==> src/rtl/alu_pkg.sv <==
// alu_pkg: shared ALU definitions (width, opcode encodings, legality check).
// Latency: n/a (types and constants only).
// Backpressure: n/a. Imported by the arbiter, its interface and the ALU.
package alu_pkg;

  localparam int XLEN       = 32;
  localparam int ALU_CTRL_W = 4;

  localparam logic [ALU_CTRL_W-1:0] ALU_ADD  = 4'b0000;
  localparam logic [ALU_CTRL_W-1:0] ALU_SUB  = 4'b0001;
  localparam logic [ALU_CTRL_W-1:0] ALU_SLL  = 4'b0010;
  localparam logic [ALU_CTRL_W-1:0] ALU_SLT  = 4'b0011;
  localparam logic [ALU_CTRL_W-1:0] ALU_SLTU = 4'b0100;
  localparam logic [ALU_CTRL_W-1:0] ALU_XOR  = 4'b0101;
  localparam logic [ALU_CTRL_W-1:0] ALU_SRL  = 4'b0110;
  localparam logic [ALU_CTRL_W-1:0] ALU_SRA  = 4'b0111;
  localparam logic [ALU_CTRL_W-1:0] ALU_OR   = 4'b1000;
  localparam logic [ALU_CTRL_W-1:0] ALU_AND  = 4'b1001;

  // One request as presented to the ALU.
  typedef struct packed {
    logic [XLEN-1:0]       a;
    logic [XLEN-1:0]       b;
    logic [ALU_CTRL_W-1:0] ctrl;
  } alu_req_t;

  // Contents of one per-client response slot.
  typedef struct packed {
    logic [XLEN-1:0] op;
    logic            zero;
    logic            err;
  } alu_rsp_t;

  // Opcodes are dense from ALU_ADD up to ALU_AND; everything above is unused.
  function automatic logic alu_ctrl_legal(input logic [ALU_CTRL_W-1:0] ctrl);
    return (ctrl <= ALU_AND);
  endfunction

endpackage

==> src/rtl/alu_share_arb_if.sv <==
// alu_share_arb_if: request/response handshakes of both clients plus the ALU drive bus.
// Latency: n/a (wires only).
// Backpressure: valid/ready per request and per response channel.
// Ports: slave = arbiter side, master = clients + ALU side.
interface alu_share_arb_if;
  import alu_pkg::*;

  logic                  req0_valid;
  logic                  req0_ready;
  logic [XLEN-1:0]       req0_a;
  logic [XLEN-1:0]       req0_b;
  logic [ALU_CTRL_W-1:0] req0_ctrl;

  logic                  req1_valid;
  logic                  req1_ready;
  logic [XLEN-1:0]       req1_a;
  logic [XLEN-1:0]       req1_b;
  logic [ALU_CTRL_W-1:0] req1_ctrl;

  logic                  rsp0_valid;
  logic                  rsp0_ready;
  logic [XLEN-1:0]       rsp0_op;
  logic                  rsp0_zero;
  logic                  rsp0_err;

  logic                  rsp1_valid;
  logic                  rsp1_ready;
  logic [XLEN-1:0]       rsp1_op;
  logic                  rsp1_zero;
  logic                  rsp1_err;

  logic [XLEN-1:0]       alu_a;
  logic [XLEN-1:0]       alu_b;
  logic [ALU_CTRL_W-1:0] alu_ctrl;
  logic [XLEN-1:0]       alu_op;
  logic                  alu_zero;

  modport slave (
    input  req0_valid, req0_a, req0_b, req0_ctrl,
    input  req1_valid, req1_a, req1_b, req1_ctrl,
    output req0_ready, req1_ready,
    output rsp0_valid, rsp0_op, rsp0_zero, rsp0_err,
    output rsp1_valid, rsp1_op, rsp1_zero, rsp1_err,
    input  rsp0_ready, rsp1_ready,
    output alu_a, alu_b, alu_ctrl,
    input  alu_op, alu_zero
  );

  modport master (
    output req0_valid, req0_a, req0_b, req0_ctrl,
    output req1_valid, req1_a, req1_b, req1_ctrl,
    input  req0_ready, req1_ready,
    input  rsp0_valid, rsp0_op, rsp0_zero, rsp0_err,
    input  rsp1_valid, rsp1_op, rsp1_zero, rsp1_err,
    output rsp0_ready, rsp1_ready,
    input  alu_a, alu_b, alu_ctrl,
    output alu_op, alu_zero
  );

endinterface

==> src/rtl/alu_share_arb_rr_arb2.sv <==
// rr_arb2: two-way round-robin arbiter, one-hot grant, work-conserving.
// Latency: grant is combinational from eligible; prio updates on the grant edge.
// Backpressure: none of its own; ineligible clients are simply never granted.
// Ports: clk, rst (async active-high), eligible[1:0] in, grant[1:0] out.
module rr_arb2 (
  input  logic       clk,
  input  logic       rst,
  input  logic [1:0] eligible,
  output logic [1:0] grant
);

  logic prio;

  always_comb begin
    grant = 2'b00;
    if (eligible == 2'b11) begin
      grant = prio ? 2'b10 : 2'b01;
    end else begin
      grant = eligible;
    end
  end

  // After a grant the other client gets priority: granting client 0 sets
  // prio to 1 and granting client 1 sets it to 0, i.e. prio <= grant[0].
  always_ff @(posedge clk or posedge rst) begin
    if (rst) begin
      prio <= 1'b0;
    end else if (grant != 2'b00) begin
      prio <= grant[0];
    end
  end

endmodule

==> src/rtl/alu_share_arb.sv <==
// alu_share_arb: shares one combinational ALU between two clients, round-robin.
// Latency: request accepted at edge N -> response valid from edge N (one cycle).
// Backpressure: a client whose response slot is full and not being drained is not
//   granted; the other client may take every grant meanwhile.
// Ports: clk, rst (async active-high), bus (alu_share_arb_if.slave).
module alu_share_arb
  import alu_pkg::*;
(
  input  logic             clk,
  input  logic             rst,
  alu_share_arb_if.slave   bus
);

  logic [1:0]         req_valid;
  logic [1:0]         rsp_ready;
  logic [1:0]         rsp_valid;
  logic [1:0]         eligible;
  logic [1:0]         grant;
  alu_req_t [1:0]     req;
  alu_rsp_t [1:0]     rsp;
  alu_req_t           sel;

  assign req_valid = {bus.req1_valid, bus.req0_valid};
  assign rsp_ready = {bus.rsp1_ready, bus.rsp0_ready};
  assign req[0]    = {bus.req0_a, bus.req0_b, bus.req0_ctrl};
  assign req[1]    = {bus.req1_a, bus.req1_b, bus.req1_ctrl};

  // A slot can take a new result if it is empty or being drained this cycle.
  // Reset masks eligibility so nothing is accepted while rst is held.
  assign eligible = req_valid & (~rsp_valid | rsp_ready) & {2{~rst}};

  rr_arb2 u_arb (
    .clk      (clk),
    .rst      (rst),
    .eligible (eligible),
    .grant    (grant)
  );

  assign bus.req0_ready = grant[0];
  assign bus.req1_ready = grant[1];

  // Idle ALU drive is all zeros so its inputs do not toggle without a grant.
  always_comb begin
    sel = '0;
    if (grant[0]) begin
      sel = req[0];
    end else if (grant[1]) begin
      sel = req[1];
    end
  end

  assign bus.alu_a    = sel.a;
  assign bus.alu_b    = sel.b;
  assign bus.alu_ctrl = sel.ctrl;

  for (genvar i = 0; i < 2; i++) begin : g_rsp
    logic     valid_q;
    alu_rsp_t data_q;
    logic     legal;

    assign legal = alu_ctrl_legal(req[i].ctrl);

    // Capture has priority over drain so a slot can empty and refill on one edge.
    always_ff @(posedge clk or posedge rst) begin
      if (rst) begin
        valid_q <= 1'b0;
        data_q  <= '0;
      end else if (grant[i]) begin
        valid_q <= 1'b1;
        if (legal) begin
          data_q <= alu_rsp_t'{op: bus.alu_op, zero: bus.alu_zero, err: 1'b0};
        end else begin
          // Illegal opcode: ALU output is meaningless, report a clean zero result.
          data_q <= alu_rsp_t'{op: '0, zero: 1'b1, err: 1'b1};
        end
      end else if (valid_q && rsp_ready[i]) begin
        valid_q <= 1'b0;
      end
    end

    assign rsp_valid[i] = valid_q;
    assign rsp[i]       = data_q;
  end

  assign bus.rsp0_valid = rsp_valid[0];
  assign bus.rsp0_op    = rsp[0].op;
  assign bus.rsp0_zero  = rsp[0].zero;
  assign bus.rsp0_err   = rsp[0].err;

  assign bus.rsp1_valid = rsp_valid[1];
  assign bus.rsp1_op    = rsp[1].op;
  assign bus.rsp1_zero  = rsp[1].zero;
  assign bus.rsp1_err   = rsp[1].err;

endmodule

==> src/flat_wrapper.sv <==
// flat-port wrapper written by rule: the top's interface ports become plain ports
module alu_share_arb_flat import alu_pkg::*;
  (clk, rst, bus_req0_valid, bus_req0_a, bus_req0_b, bus_req0_ctrl, bus_req1_valid, bus_req1_a, bus_req1_b, bus_req1_ctrl, bus_req0_ready, bus_req1_ready, bus_rsp0_valid, bus_rsp0_op, bus_rsp0_zero, bus_rsp0_err, bus_rsp1_valid, bus_rsp1_op, bus_rsp1_zero, bus_rsp1_err, bus_rsp0_ready, bus_rsp1_ready, bus_alu_a, bus_alu_b, bus_alu_ctrl, bus_alu_op, bus_alu_zero);
  alu_share_arb_if bus_i ();
  input  logic clk;
  input  logic rst;
  input wire logic [$bits(bus_i.req0_valid)-1:0] bus_req0_valid;
  input wire logic [$bits(bus_i.req0_a)-1:0] bus_req0_a;
  input wire logic [$bits(bus_i.req0_b)-1:0] bus_req0_b;
  input wire logic [$bits(bus_i.req0_ctrl)-1:0] bus_req0_ctrl;
  input wire logic [$bits(bus_i.req1_valid)-1:0] bus_req1_valid;
  input wire logic [$bits(bus_i.req1_a)-1:0] bus_req1_a;
  input wire logic [$bits(bus_i.req1_b)-1:0] bus_req1_b;
  input wire logic [$bits(bus_i.req1_ctrl)-1:0] bus_req1_ctrl;
  output wire logic [$bits(bus_i.req0_ready)-1:0] bus_req0_ready;
  output wire logic [$bits(bus_i.req1_ready)-1:0] bus_req1_ready;
  output wire logic [$bits(bus_i.rsp0_valid)-1:0] bus_rsp0_valid;
  output wire logic [$bits(bus_i.rsp0_op)-1:0] bus_rsp0_op;
  output wire logic [$bits(bus_i.rsp0_zero)-1:0] bus_rsp0_zero;
  output wire logic [$bits(bus_i.rsp0_err)-1:0] bus_rsp0_err;
  output wire logic [$bits(bus_i.rsp1_valid)-1:0] bus_rsp1_valid;
  output wire logic [$bits(bus_i.rsp1_op)-1:0] bus_rsp1_op;
  output wire logic [$bits(bus_i.rsp1_zero)-1:0] bus_rsp1_zero;
  output wire logic [$bits(bus_i.rsp1_err)-1:0] bus_rsp1_err;
  input wire logic [$bits(bus_i.rsp0_ready)-1:0] bus_rsp0_ready;
  input wire logic [$bits(bus_i.rsp1_ready)-1:0] bus_rsp1_ready;
  output wire logic [$bits(bus_i.alu_a)-1:0] bus_alu_a;
  output wire logic [$bits(bus_i.alu_b)-1:0] bus_alu_b;
  output wire logic [$bits(bus_i.alu_ctrl)-1:0] bus_alu_ctrl;
  input wire logic [$bits(bus_i.alu_op)-1:0] bus_alu_op;
  input wire logic [$bits(bus_i.alu_zero)-1:0] bus_alu_zero;
  assign bus_i.req0_valid = bus_req0_valid;
  assign bus_i.req0_a = bus_req0_a;
  assign bus_i.req0_b = bus_req0_b;
  assign bus_i.req0_ctrl = bus_req0_ctrl;
  assign bus_i.req1_valid = bus_req1_valid;
  assign bus_i.req1_a = bus_req1_a;
  assign bus_i.req1_b = bus_req1_b;
  assign bus_i.req1_ctrl = bus_req1_ctrl;
  assign bus_req0_ready = bus_i.req0_ready;
  assign bus_req1_ready = bus_i.req1_ready;
  assign bus_rsp0_valid = bus_i.rsp0_valid;
  assign bus_rsp0_op = bus_i.rsp0_op;
  assign bus_rsp0_zero = bus_i.rsp0_zero;
  assign bus_rsp0_err = bus_i.rsp0_err;
  assign bus_rsp1_valid = bus_i.rsp1_valid;
  assign bus_rsp1_op = bus_i.rsp1_op;
  assign bus_rsp1_zero = bus_i.rsp1_zero;
  assign bus_rsp1_err = bus_i.rsp1_err;
  assign bus_i.rsp0_ready = bus_rsp0_ready;
  assign bus_i.rsp1_ready = bus_rsp1_ready;
  assign bus_alu_a = bus_i.alu_a;
  assign bus_alu_b = bus_i.alu_b;
  assign bus_alu_ctrl = bus_i.alu_ctrl;
  assign bus_i.alu_op = bus_alu_op;
  assign bus_i.alu_zero = bus_alu_zero;
  alu_share_arb u_core (.clk(clk), .rst(rst), .bus(bus_i));
endmodule
==> config.mk <==
export PLATFORM = asap7
export DESIGN_NAME = alu_share_arb_flat
export DESIGN_NICKNAME = d
export VERILOG_FILES = /design/src/rtl/alu_pkg.sv /design/src/rtl/alu_share_arb_if.sv /design/src/rtl/alu_share_arb_rr_arb2.sv /design/src/rtl/alu_share_arb.sv /design/src/flat_wrapper.sv
export SDC_FILE = /design/constraint.sdc
export NUM_CORES = 1
export LEC_CHECK = 0
export BUFFER_PORTS_ARGS = -buffer_cell BUFx2_ASAP7_75t_R
export CAP_MARGIN = 20
export CORE_AREA = 2.5 2.5 13.4 16.3
export CORNER = TC
export DETAILED_ROUTE_END_ITERATION = 10
export DIE_AREA = 0 0 15.9 18.8
export HOLD_SLACK_MARGIN = 10.0
export PLACE_DENSITY_LB_ADDON = 0.05
export SYNTH_ARGS = -nofsm -noshare
export SYNTH_HDL_FRONTEND = slang
export SYNTH_SLANG_ARGS = --single-unit
==> constraint.sdc <==
# times in ps, capacitances in fF
create_clock -name clk -period 419 [get_ports clk]
set_input_delay 20.95 -clock clk [delete_from_list [all_inputs] [get_ports clk]]
set_output_delay 20.95 -clock clk [all_outputs]
set_load 10 [all_outputs]
==> summary.md, run 1 <==
| Metric | Value |
|---|---|
| Worst Setup Path Type | register to primary output |
| Nets | slightly above 1,000 |
| Final hold vios | 0 |
| Via/cell ratio | about 6.7 |
| Gr usage total | 0.1017 |
| Routed wire per std cell | between 2 and 3 um |
| Power Total | between 0.0008 and 0.0009 W |
| Post-synthesis compound-gate area fraction | 0.3203 |
| Syn avg cell area | between 0.1 and 0.15 sq um |
| DRT Pass-1 Iters | 4 |
| Stages on the worst setup path | 5 |
| Xor and xnor area share after synthesis | 0 |
| CORE AREA | 146.5 sq um |
| Crit Path Max Fanout | between 40 and 50 |
| Crit-path max cell delay | 68 ps |
| Simple-gate share of the synthesized area | 0.07215 |
| Adder-cell share of the synthesized area | 0 |
| Clk slew on worst S/H paths | around 24 ps |
| Max-slew violation count | 0 |
| WP data arrival | around 380 ps |
| H-tree depth | 3 |
| TritonCTS clock tree | done |
| Routed vias | 6,303 |
| Pleak | just under 70 nW |
| Mapped Cells | 410 |
| TritonCTS Buffers | 9 |
| Ports | between 300 and 400 |
| Most frequent cells in the layout | 385 x BUFx2, 74 x INVx1, 71 x DFFASRHQNx1, 71 x TIEHIx1, 65 x AO21x1 |
| RSZ-0062 raised after global routing | no |
| Detail Placement HPWL | roughly 2100 um |
| Largest family of logic cells by synthesized area | compound AO/OA/AOI/OAI gates |
| Slowest stage cell, crit path | DFFASRHQNx1 |
| Critical path buffers and inverters | 2 |
| Worst path cell trace | OA211x2 -> OR4x1 -> INVx4 -> AO32x2 -> BUFx2 |
| Post-Route Skew | around 3.8 ps |
| Initial DRC Count | approximately 240 |
| Delay-heaviest family, CP | compound AO/OA/AOI/OAI gates |
| Outcome | finished clean |
| First-pass GRT wire length | 3656 um |
| Initial Util | 0.3958 |
| Max Fclk | between 2000 and 2500 MHz |
| Yosys Warn Count | 1 |
| Multi-input logic area | about 23 sq um |
| P per Cell Area | ~9800 nW/um^2 |
| Die H | ~19 um |
| Pin count of the biggest net entering global routing | 86 |
| CP endpoint kind | primary output |
| Root buffer cell | BUFx4 |
| Routability cong. | between 0.6 and 0.7 |
| Clk buf depth | 2 |
| Share of flip-flops with an asynchronous set or reset | 1.000 |
| Port-buffer cells | approximately 310 |
| Fillers | between 800 and 900 |
| Placed cells | around 860 |
| Remaining global-route overflow | 0 |
| Vias in the first global route | ~6,000 |
| RR Startpoint | u_core.u_arb.prio |
| Worst-Margin Slew | 254.2 ps |
| VDD IR max | between 3 and 4 mV |
| Placement Rows | 50 |
| Tightest Hold Check Type | input pin to asynchronous set/reset pin |
| Fin Setup TNS | 0 ps |
| Crit path capture | bus_alu_a[17] |
| Prevailing post-synth register cell | DFFASRHQNx1 |
| Total area of sequential cells | roughly 27 sq um |
| Worst-Skew Late Latency | 63 ps |
| Final setup viols | 0 |
| Period Utilization, post-route | 0.9555 |
| Worst setup path startpoint | u_core.u_arb.prio |
| Layout cell share with drive strength beyond 1 | 0.5875 |
| Max cap viols | 0 |
| Hold Worst Slack | 13.21 ps |
| Worst reg2reg path depth | 5 |
| Number of synthesized register bits | 71 |
| R2R setup slack | about 88 ps |
| Worst setup SP type | register |
| Antenna viol nets, final | 0 |
| Diode count | 0 |
| Commonest non-fill, non-tap cell in the layout | BUFx2 |
| Die Wd | around 16 um |
| Sequential area share after synthesis | 0.4641 |
| Final WL | ~2600 um |
| Max transition margin | 0.2056 |
| Synth Cell Area | ~58 sq um |
| Fin cells | between 900 and 1,000 |
| Die area | roughly 300 sq um |
| CTS Sinks | ~70 |
| Synth cell types | 21 |
| Drt drc | 0 |
| Layout Area Growth over Synthesis | 54.98% |
| Post-route minimum period | 400.4 ps |
| Reg2Reg Capture Point | u_core.bus.rsp1_op[17] |
| Worst EP required | 398 ps |
## worst register-to-register path, stage by stage, from the launching register on
cell         delay, ps
DFFASRHQNx1         68
OA211x2             45
OR4x1               63
INVx4               48
BUFx3               58
OA21x2              33
## through the flow
step	util	worst slack (ps)	cell area (sq um)
2_1_floorplan	-	65.76	61.08
3_3_place_gp	0.5662	83.54	82.96
3_5_place_dp	0.5662	76.60	82.96
4_1_cts	0.6121	1.427	89.70
5_1_grt	0.6134	6.500	89.89
6_report	0.6134	18.64	89.89
## flip-flops by register name (all words and copies together) (netlist names)
signal                 cells
u_core.bus.rsp0_op        32
u_core.bus.rsp1_op        32
u_core.bus.rsp0_err        1
u_core.bus.rsp0_valid      1
u_core.bus.rsp0_zero       1
u_core.bus.rsp1_err        1
u_core.bus.rsp1_valid      1
u_core.bus.rsp1_zero       1
u_core.u_arb.prio          1
## power breakdown
| group | switching, W | total, W | leakage (nW) | internal, W |
|---|---|---|---|---|
| logic | 0.000350 | 0.000499 | 53.1 | 0.000149 |
| registers | 0.0000146 | 0.000245 | 12.3 | 0.000230 |
| clock network | 0.0000786 | 0.000132 | 1.95 | 0.0000539 |
| total | 0.000443 | 0.000877 | 67.4 | 0.000433 |
## Yosys cell counts (2+ instances only)
| library cell | instances | share of area |
|---|---|---|
| DFFASRHQNx1 | 71 | 0.46 |
| BUFx2 | 35 | 0.044 |
| AO32x1 | 22 | 0.044 |
| INVx1 | 75 | 0.057 |
| AO21x1 | 65 | 0.098 |
| AO32x2 | 46 | 0.10 |
| BUFx6f | 3 | 0.0075 |
| BUFx12f | 7 | 0.032 |
| AND4x1 | 33 | 0.058 |
| NAND2x1 | 3 | 0.0045 |
| OA21x2 | 34 | 0.060 |
| OR4x1 | 2 | 0.0035 |
| NOR2x1 | 2 | 0.0030 |
| OAI21x1 | 3 | 0.0060 |
| AOI21x1 | 2 | 0.0040 |
| OA211x2 | 2 | 0.0040 |
## how the worst min path moves through the flow
stage	start	end	slack, ps	cells after the start
global placement	bus_rsp0_ready	u_core.bus.rsp0_valid	37	2
CTS	bus_alu_op[25]	u_core.bus.rsp1_op[25]	11	4
detailed placement	bus_rsp0_ready	u_core.bus.rsp0_valid	38	2
finish	rst	u_core.bus.rsp0_op[26]	13	3
global route	bus_alu_op[24]	u_core.bus.rsp1_op[24]	12	4
floorplan	bus_rsp0_ready	u_core.bus.rsp0_valid	18	1
## routing by layer
layer / wire length [um] / up-vias / track usage / part of all wire
M4: 606 / 159 / 0.1188 / 0.23
M6: 0 / 0 / 0 / 0
M3: 1073 / 653 / 0.1771 / 0.41
M5: 232 / 2 / 0.05297 / 0.089
M7: 0 / - / 0 / 0
M1: - / 2284 / - / -
M2: 705 / 3205 / 0.1618 / 0.27
## repair_timing
action                                 in CTS  in global routing
setup buffers                               0                  0
setup endpoints to repair                   0                 68
resized for setup                           0                  2
endpoints found under the hold margin      68                  1
hold buffers                               70                  1
## kinds of logic after synthesis
group | count (synthesis)
other | 1
buffers and inverters | 122
and+or+nand+nor | 42
DFF | 71
AOI/OAI and AO/OA | 174
## area by class of cell
class	count	share of cell area
Timing Repair Buffer	395	0.3233
Timing Repair inverter	1	0.0009732
Tie cell	71	0.03455
Multi-Input combinational cell	216	0.2532
Inverter	76	0.03796
Sequential cell	71	0.2994
Clock inverter	6	0.006002
Tap cell	100	0.03244
Clock buffer	10	0.01217
Note: power is estimated with default switching activity, not from simulation.
==> run 2, diff against run 1 <==
--- a/config.mk
+++ b/config.mk
@@ -7,12 +7,12 @@
 export LEC_CHECK = 0
 export BUFFER_PORTS_ARGS = -buffer_cell BUFx2_ASAP7_75t_R
 export CAP_MARGIN = 20
-export CORE_AREA = 2.5 2.5 13.4 16.3
+export CORE_AREA = 1 1 11.9 14.8
 export CORNER = TC
 export DETAILED_ROUTE_END_ITERATION = 10
-export DIE_AREA = 0 0 15.9 18.8
+export DIE_AREA = 0 0 12.9 15.8
 export HOLD_SLACK_MARGIN = 10.0
-export PLACE_DENSITY_LB_ADDON = 0.05
+export PLACE_DENSITY_LB_ADDON = 0.12
 export SYNTH_ARGS = -nofsm -noshare
 export SYNTH_HDL_FRONTEND = slang
 export SYNTH_SLANG_ARGS = --single-unit
==> run 2 against run 1 <==
Compared with the run above:
- register-to-register slack improved by 24 ps
- final cell count shrank 0.21%
- non-clock buffer count fell by 1
- combinational power fell by 1%
- critical endpoint is now bus_alu_b[21]
- largest power group unchanged
- clock power grew 4%
- die area fell by 32%
- total power down 0.15%
- fmax decreased by 2.4%
- sequential power barely moved
- clock-buffer cell count up 1
==> summary.md, run 2 (synthesis gave the netlist of run 1 again) <==
| Metric | Value |
|---|---|
| Post-route minimum period | 410.2 ps |
| Initial DRC Count | 109 |
| Fillers | ~840 |
| Placed cells | approximately 860 |
| Placement Rows | 50 |
| CP endpoint kind | primary output |
| Crit path capture | bus_alu_b[21] |
| TritonCTS Buffers | 9 |
| Outcome | finished clean |
| Placed Instance Area | between 80 and 90 sq um |
| Hold Worst Slack | 14.87 ps |
| Commonest non-fill, non-tap cell in the layout | BUFx2 |
| Max-slew violation count | 0 |
| Max transition margin | 0.2113 |
| Fin Setup TNS | 0 ps |
| Pleak | between 60 and 70 nW |
| Routed wire per std cell | between 2 and 2.5 um |
| Crit-path max cell delay | between 70 and 80 ps |
| Worst setup SP type | register |
| Period Utilization, post-route | 0.9791 |
| Max cap viols | 0 |
| Final hold vios | 0 |
| VDD IR max | about 4.5 mV |
| Crit Path Max Fanout | around 90 |
| Final instance area | 89.75 sq um |
| Worst setup path startpoint | u_core.bus.rsp0_valid |
| R2R setup slack | about 110 ps |
| Routed vias | between 6,000 and 7,000 |
| DRT Pass-1 Iters | 4 |
| Die area | ~200 sq um |
| Detail Placement HPWL | between 1500 and 2000 um |
| Layout Area Growth over Synthesis | 54.75% |
| Die Wd | 12.90 um |
| Via/cell ratio | ~6.7 |
| Gr usage total | 0.1203 |
| Clk buf depth | 2 |
| RR Startpoint | u_core.bus.rsp0_valid |
| Reg2Reg Capture Point | u_core.bus.rsp1_op[31] |
| Most frequent cells in the layout | 387 x BUFx2, 74 x INVx1, 71 x DFFASRHQNx1, 71 x TIEHIx1, 65 x AO21x1 |
| Fin cells | 944 |
| Antenna viol nets, final | 0 |
| Clk slew on worst S/H paths | around 25 ps |
| CORE AREA | approximately 150 sq um |
| Worst EP required | between 300 and 400 ps |
| WP data arrival | 389 ps |
| Routability cong. | around 0.6 |
| H-tree depth | 3 |
| Max Fclk | 2438 MHz |
| Slowest stage cell, crit path | DFFASRHQNx1 |
| Nets | roughly 1,000 |
| Power Total | 0.0008754 W |
| Post-Route Skew | between 4 and 5 ps |
| First-pass GRT wire length | approximately 3100 um |
| Vias in the first global route | 6,161 |
| Die H | about 16 um |
| Ports | between 300 and 400 |
| TritonCTS clock tree | done |
| Root buffer cell | BUFx4 |
| Initial Util | 0.3958 |
| Tightest Hold Check Type | input pin to register |
| Pin count of the biggest net entering global routing | around 100 |
| Remaining global-route overflow | 0 |
| Final WL | just over 2000 um |
| Diode count | 0 |
| P per Cell Area | between 9000 and 10,000 nW/um^2 |
| Worst Setup Path Type | register to primary output |
| Worst path cell trace | OA211x2 -> OR4x1 -> INVx6 -> AO32x2 -> BUFx2 |
| Final setup viols | 0 |
| RSZ-0062 raised after global routing | no |
| Worst reg2reg path depth | 5 |
| Drt drc | 0 |
| Port-buffer cells | between 300 and 400 |
| Layout cell share with drive strength beyond 1 | 0.5865 |
| CTS Sinks | just over 70 |
| Worst-Skew Late Latency | roughly 63 ps |
| Worst-Margin Slew | 252.4 ps |
## run 2: changes by cell type in the layout (fill, tap and decap cells not counted)
cell / previous run / this run
INVx4: 4 / 0
BUFx2: 385 / 387
BUFx3: 8 / 6
BUFx10: 0 / 1
BUFx8: 1 / 0
INVx5: 2 / 3
INVx6: 1 / 2
## run 2: how the worst min path moves through the flow
stage | start | endpoint | slack, ps | cells after the start
after floorplan | bus_rsp0_ready | u_core.bus.rsp0_valid | 18 | 1
after global placement | bus_rsp0_ready | u_core.bus.rsp0_valid | 37 | 2
after detailed placement | bus_rsp0_ready | u_core.bus.rsp0_valid | 38 | 2
after CTS | bus_alu_op[21] | u_core.bus.rsp1_op[21] | 10 | 4
after global routing | bus_rsp0_ready | u_core.bus.rsp0_valid | 11 | 5
final | bus_alu_zero | u_core.bus.rsp1_zero | 15 | 5
## run 2: where the power goes
| part | switching, W | internal [W] | total, W |
|---|---|---|---|
| Combinational | 0.000345 | 0.000149 | 0.000494 |
| Sequential | 0.0000142 | 0.000230 | 0.000244 |
| Clock | 0.0000788 | 0.0000581 | 0.000137 |
| Total | 0.000438 | 0.000437 | 0.000875 |
## run 2: metal layers
layer,wire [um],global-route usage,part of all wire,up-vias
M7,0,0,0,-
M6,0,0,0,0
M5,164,0.06084,0.079,2
M4,354,0.07744,0.17,162
M3,886,0.2143,0.43,622
M2,665,0.2477,0.32,3228
M1,-,-,-,2280
## run 2: final cells by class
type / count / area [sq um] / area share
Sequential cell: 71 / 26.91 / 0.2999
Clock inverter: 5 / 0.4957 / 0.005523
Tap cell: 100 / 2.916 / 0.03249
Multi-Input combinational cell: 216 / 22.76 / 0.2536
Inverter: 76 / 3.412 / 0.03801
Timing Repair Buffer: 394 / 28.96 / 0.3226
Tie cell: 71 / 3.106 / 0.03460
Clock buffer: 11 / 1.196 / 0.01332
## run 2: timing repair
action / in CTS / in global routing
hold buffers: 71 / 1
setup buffers: 0 / 0
setup endpoints to repair: 1 / 26
gates cloned: 0 / 0
gates resized for setup: 1 / 1
pin swaps: 0 / 2
endpoints found under the hold margin: 68 / 1
## run 2: per-stage QoR
step                worst slack [ps]  utilization
floorplan                      65.76            -
global placement               80.09       0.5650
detailed placement             73.44       0.5650
CTS                            10.81       0.6119
global route                  0.2434       0.6125
finish                         8.763       0.6125
## run 2: worst max-delay path: cells and delay by family (launching register included)
kind	cells	cell delay, ps
simple gates	1	54
flops	1	74
buf+inv	2	79
compound gates	2	91
==> run 3, diff against run 2 <==
--- a/config.mk
+++ b/config.mk
@@ -9,6 +9,7 @@
 export CAP_MARGIN = 20
 export CORE_AREA = 1 1 11.9 14.8
 export CORNER = TC
+export CTS_BUF_LIST = BUFx16f_ASAP7_75t_R
 export DETAILED_ROUTE_END_ITERATION = 10
 export DIE_AREA = 0 0 12.9 15.8
 export HOLD_SLACK_MARGIN = 10.0
==> run 3 against run 2 <==
Compared with the run above:
- clock skew shrank 0.18 ps
- first-iteration DRC count rose by 11%
- fmax increased by 1.9%
- wire length fell by 1.8%
- die area unchanged
- via count is 2.9% lower
- total power is 12% higher
- combinational power fell by 1%
- final cell count is 4.4% lower
- sequential share of layout area up 0.44 points
- critical path depth did not move
- critical endpoint is now bus_alu_b[19]
- largest power group unchanged
==> summary.md, run 3 (synthesis gave the netlist of run 1 again) <==
| Metric | Value |
|---|---|
| Placement Rows | 50 |
| Final hold vios | 0 |
| Hold path cells | 3 |
| Slowest stage cell, crit path | DFFASRHQNx1 |
| RSZ-0062 raised after global routing | no |
| Ports | roughly 320 |
| Worst path cell trace | OA211x2 -> OR4x1 -> INVx4 -> AO32x2 -> BUFx2 |
| CTS Sinks | 71 |
| Port-buffer cells | ~310 |
| Max-slew violation count | 0 |
| Die Wd | between 10 and 15 um |
| Max Fclk | ~2500 MHz |
| First-pass GRT wire length | 3047 um |
| Fin cells | 902 |
| Fin Setup TNS | 0 ps |
| Pleak | 67.39 nW |
| Placed cells | between 800 and 900 |
| Max cap viols | 0 |
| Most frequent cells in the layout | 344 x BUFx2, 75 x INVx1, 71 x DFFASRHQNx1, 71 x TIEHIx1, 65 x AO21x1 |
| Gr usage total | 0.1180 |
| Worst Setup Path Type | register to primary output |
| Worst reg2reg path depth | 5 |
| TritonCTS clock tree | done |
| Layout cell share with drive strength beyond 1 | 0.5636 |
| Final WL | slightly above 2000 um |
| Delay-heaviest family, CP | compound AO/OA/AOI/OAI gates |
| Worst setup SP type | register |
| Die area | 203.8 sq um |
| TritonCTS Buffers | 9 |
| WL M2 | roughly 670 um |
| Remaining global-route overflow | 0 |
| WL M4 | ~340 um |
| Crit-path max cell delay | ~70 ps |
| DRT Pass-1 Iters | 4 |
| Antenna viol nets, final | 0 |
| PnR worst setup slack | ~17 ps |
| Period Utilization, post-route | 0.9605 |
| Detail Placement HPWL | 1538 um |
| Clk slew on worst S/H paths | 12 ps |
| Stages on the worst setup path | 5 |
| Vias in the first global route | roughly 6,000 |
| Root buffer cell | BUFx16f |
| Critical path buffers and inverters | 2 |
| Die H | about 16 um |
| Clk buf depth | 2 |
| Diode count | 0 |
| Final setup viols | 0 |
| Outcome | finished clean |
| Nets | roughly 1,000 |
| Initial Util | 0.3958 |
| M3 WL | 873 um |
| CP endpoint kind | primary output |
| Via/cell ratio | between 6 and 7 |
| WP data arrival | around 380 ps |
| Worst-Margin Slew | between 200 and 250 ps |
| H-tree depth | 3 |
| Routability cong. | between 0.6 and 0.7 |
| Routed vias | 6,112 |
| Post-CTS Resized | 0 |
| Worst-Skew Late Latency | about 47 ps |
| Routed wire per std cell | ~2.3 um |
| Core Util, Final | 0.6037 |
| CORE AREA | approximately 150 sq um |
| Hold Worst Slack | roughly 11 ps |
| VDD IR max | slightly above 6 mV |
| P per Cell Area | between 10,000 and 15,000 nW/um^2 |
| Post-route minimum period | between 400 and 500 ps |
| Initial DRC Count | between 100 and 150 |
| Post-Route Skew | 4.074 ps |
| Max transition margin | 0.2188 |
| Layout Area Growth over Synthesis | 52.51% |
| Drt drc | 0 |
| Worst EP required | 398 ps |
| Pre-CTS WS | 73.44 ps |
| Tightest Hold Check Type | input pin to register |
| Pin count of the biggest net entering global routing | ~100 |
| Commonest non-fill, non-tap cell in the layout | BUFx2 |
| Crit Path Max Fanout | 89 |
[run 3: changes by cell type in the layout (fill, tap and decap cells not counted), sizes merged]
| cell | change |
|---|---|
| BUF | -44 |
| INV | +2 |
[run 3: final timing paths]
| kind | startpoint | end | slack [ps] |
|---|---|---|---|
| min | bus_alu_op[22] | u_core.bus.rsp0_op[22] | 11 |
| max in group asynchronous | rst | u_core.bus.rsp0_zero | 316 |
| max reg2reg | u_core.bus.rsp0_valid | u_core.bus.rsp1_op[31] | 98 |
| min reg2reg | u_core.bus.rsp0_err | u_core.bus.rsp0_err | 58 |
| max | u_core.bus.rsp0_valid | bus_alu_b[19] | 17 |
| min in group asynchronous | rst | u_core.bus.rsp0_valid | 29 |
[run 3: layout make-up]
type | instances | area, sq um
sequential | 71 | 26.91
clock buffer | 9 | 2.887
timing repair buffer | 352 | 25.89
multi-input combinational | 216 | 22.76
clock inverter | 7 | 0.5978
tap | 100 | 2.916
tie | 71 | 3.106
inverter | 76 | 3.383
fill | 844 | 58.07
[run 3: worst register-to-register path: cells and delay by family, from the launching register on]
family	cells	stage delay, ps
AND/OR/NAND/NOR	1	50
AO/OA/AOI/OAI	2	72
buffers and inverters	2	109
flip-flops	1	70
[run 3: what timing repair did]
| action | 4_1_cts | 5_1_grt |
|---|---|---|
| setup buffers | 0 | 0 |
| hold buffers | 27 | 3 |
| hold endpoints to repair | 26 | 3 |
[run 3: power by group]
part	switching [W]	internal, W	leakage, nW
registers	0.0000142	0.000233	12.3
logic	0.000343	0.000144	49.8
clock network	0.0000958	0.000155	5.29
total	0.000453	0.000532	67.4
[run 3: metrics by stage]
stage          instance area (sq um)  total power (W)
4_1_cts                        88.24        0.0009880
3_5_place_dp                   82.79        0.0007326
2_1_floorplan                  61.08        0.0006282
5_1_grt                        88.46         0.001009
6_report                       88.46        0.0009846
3_3_place_gp                   82.79        0.0007308
[run 3: layer usage]
layer  GRT usage  vias to the layer above  part of all wire
M7             0                        -                 0
M6             0                        0                 0
M5       0.05843                        2             0.077
M4       0.07370                      156              0.17
M3        0.2104                      624              0.43
M2        0.2462                     3134              0.33
M1             -                     2196                 -
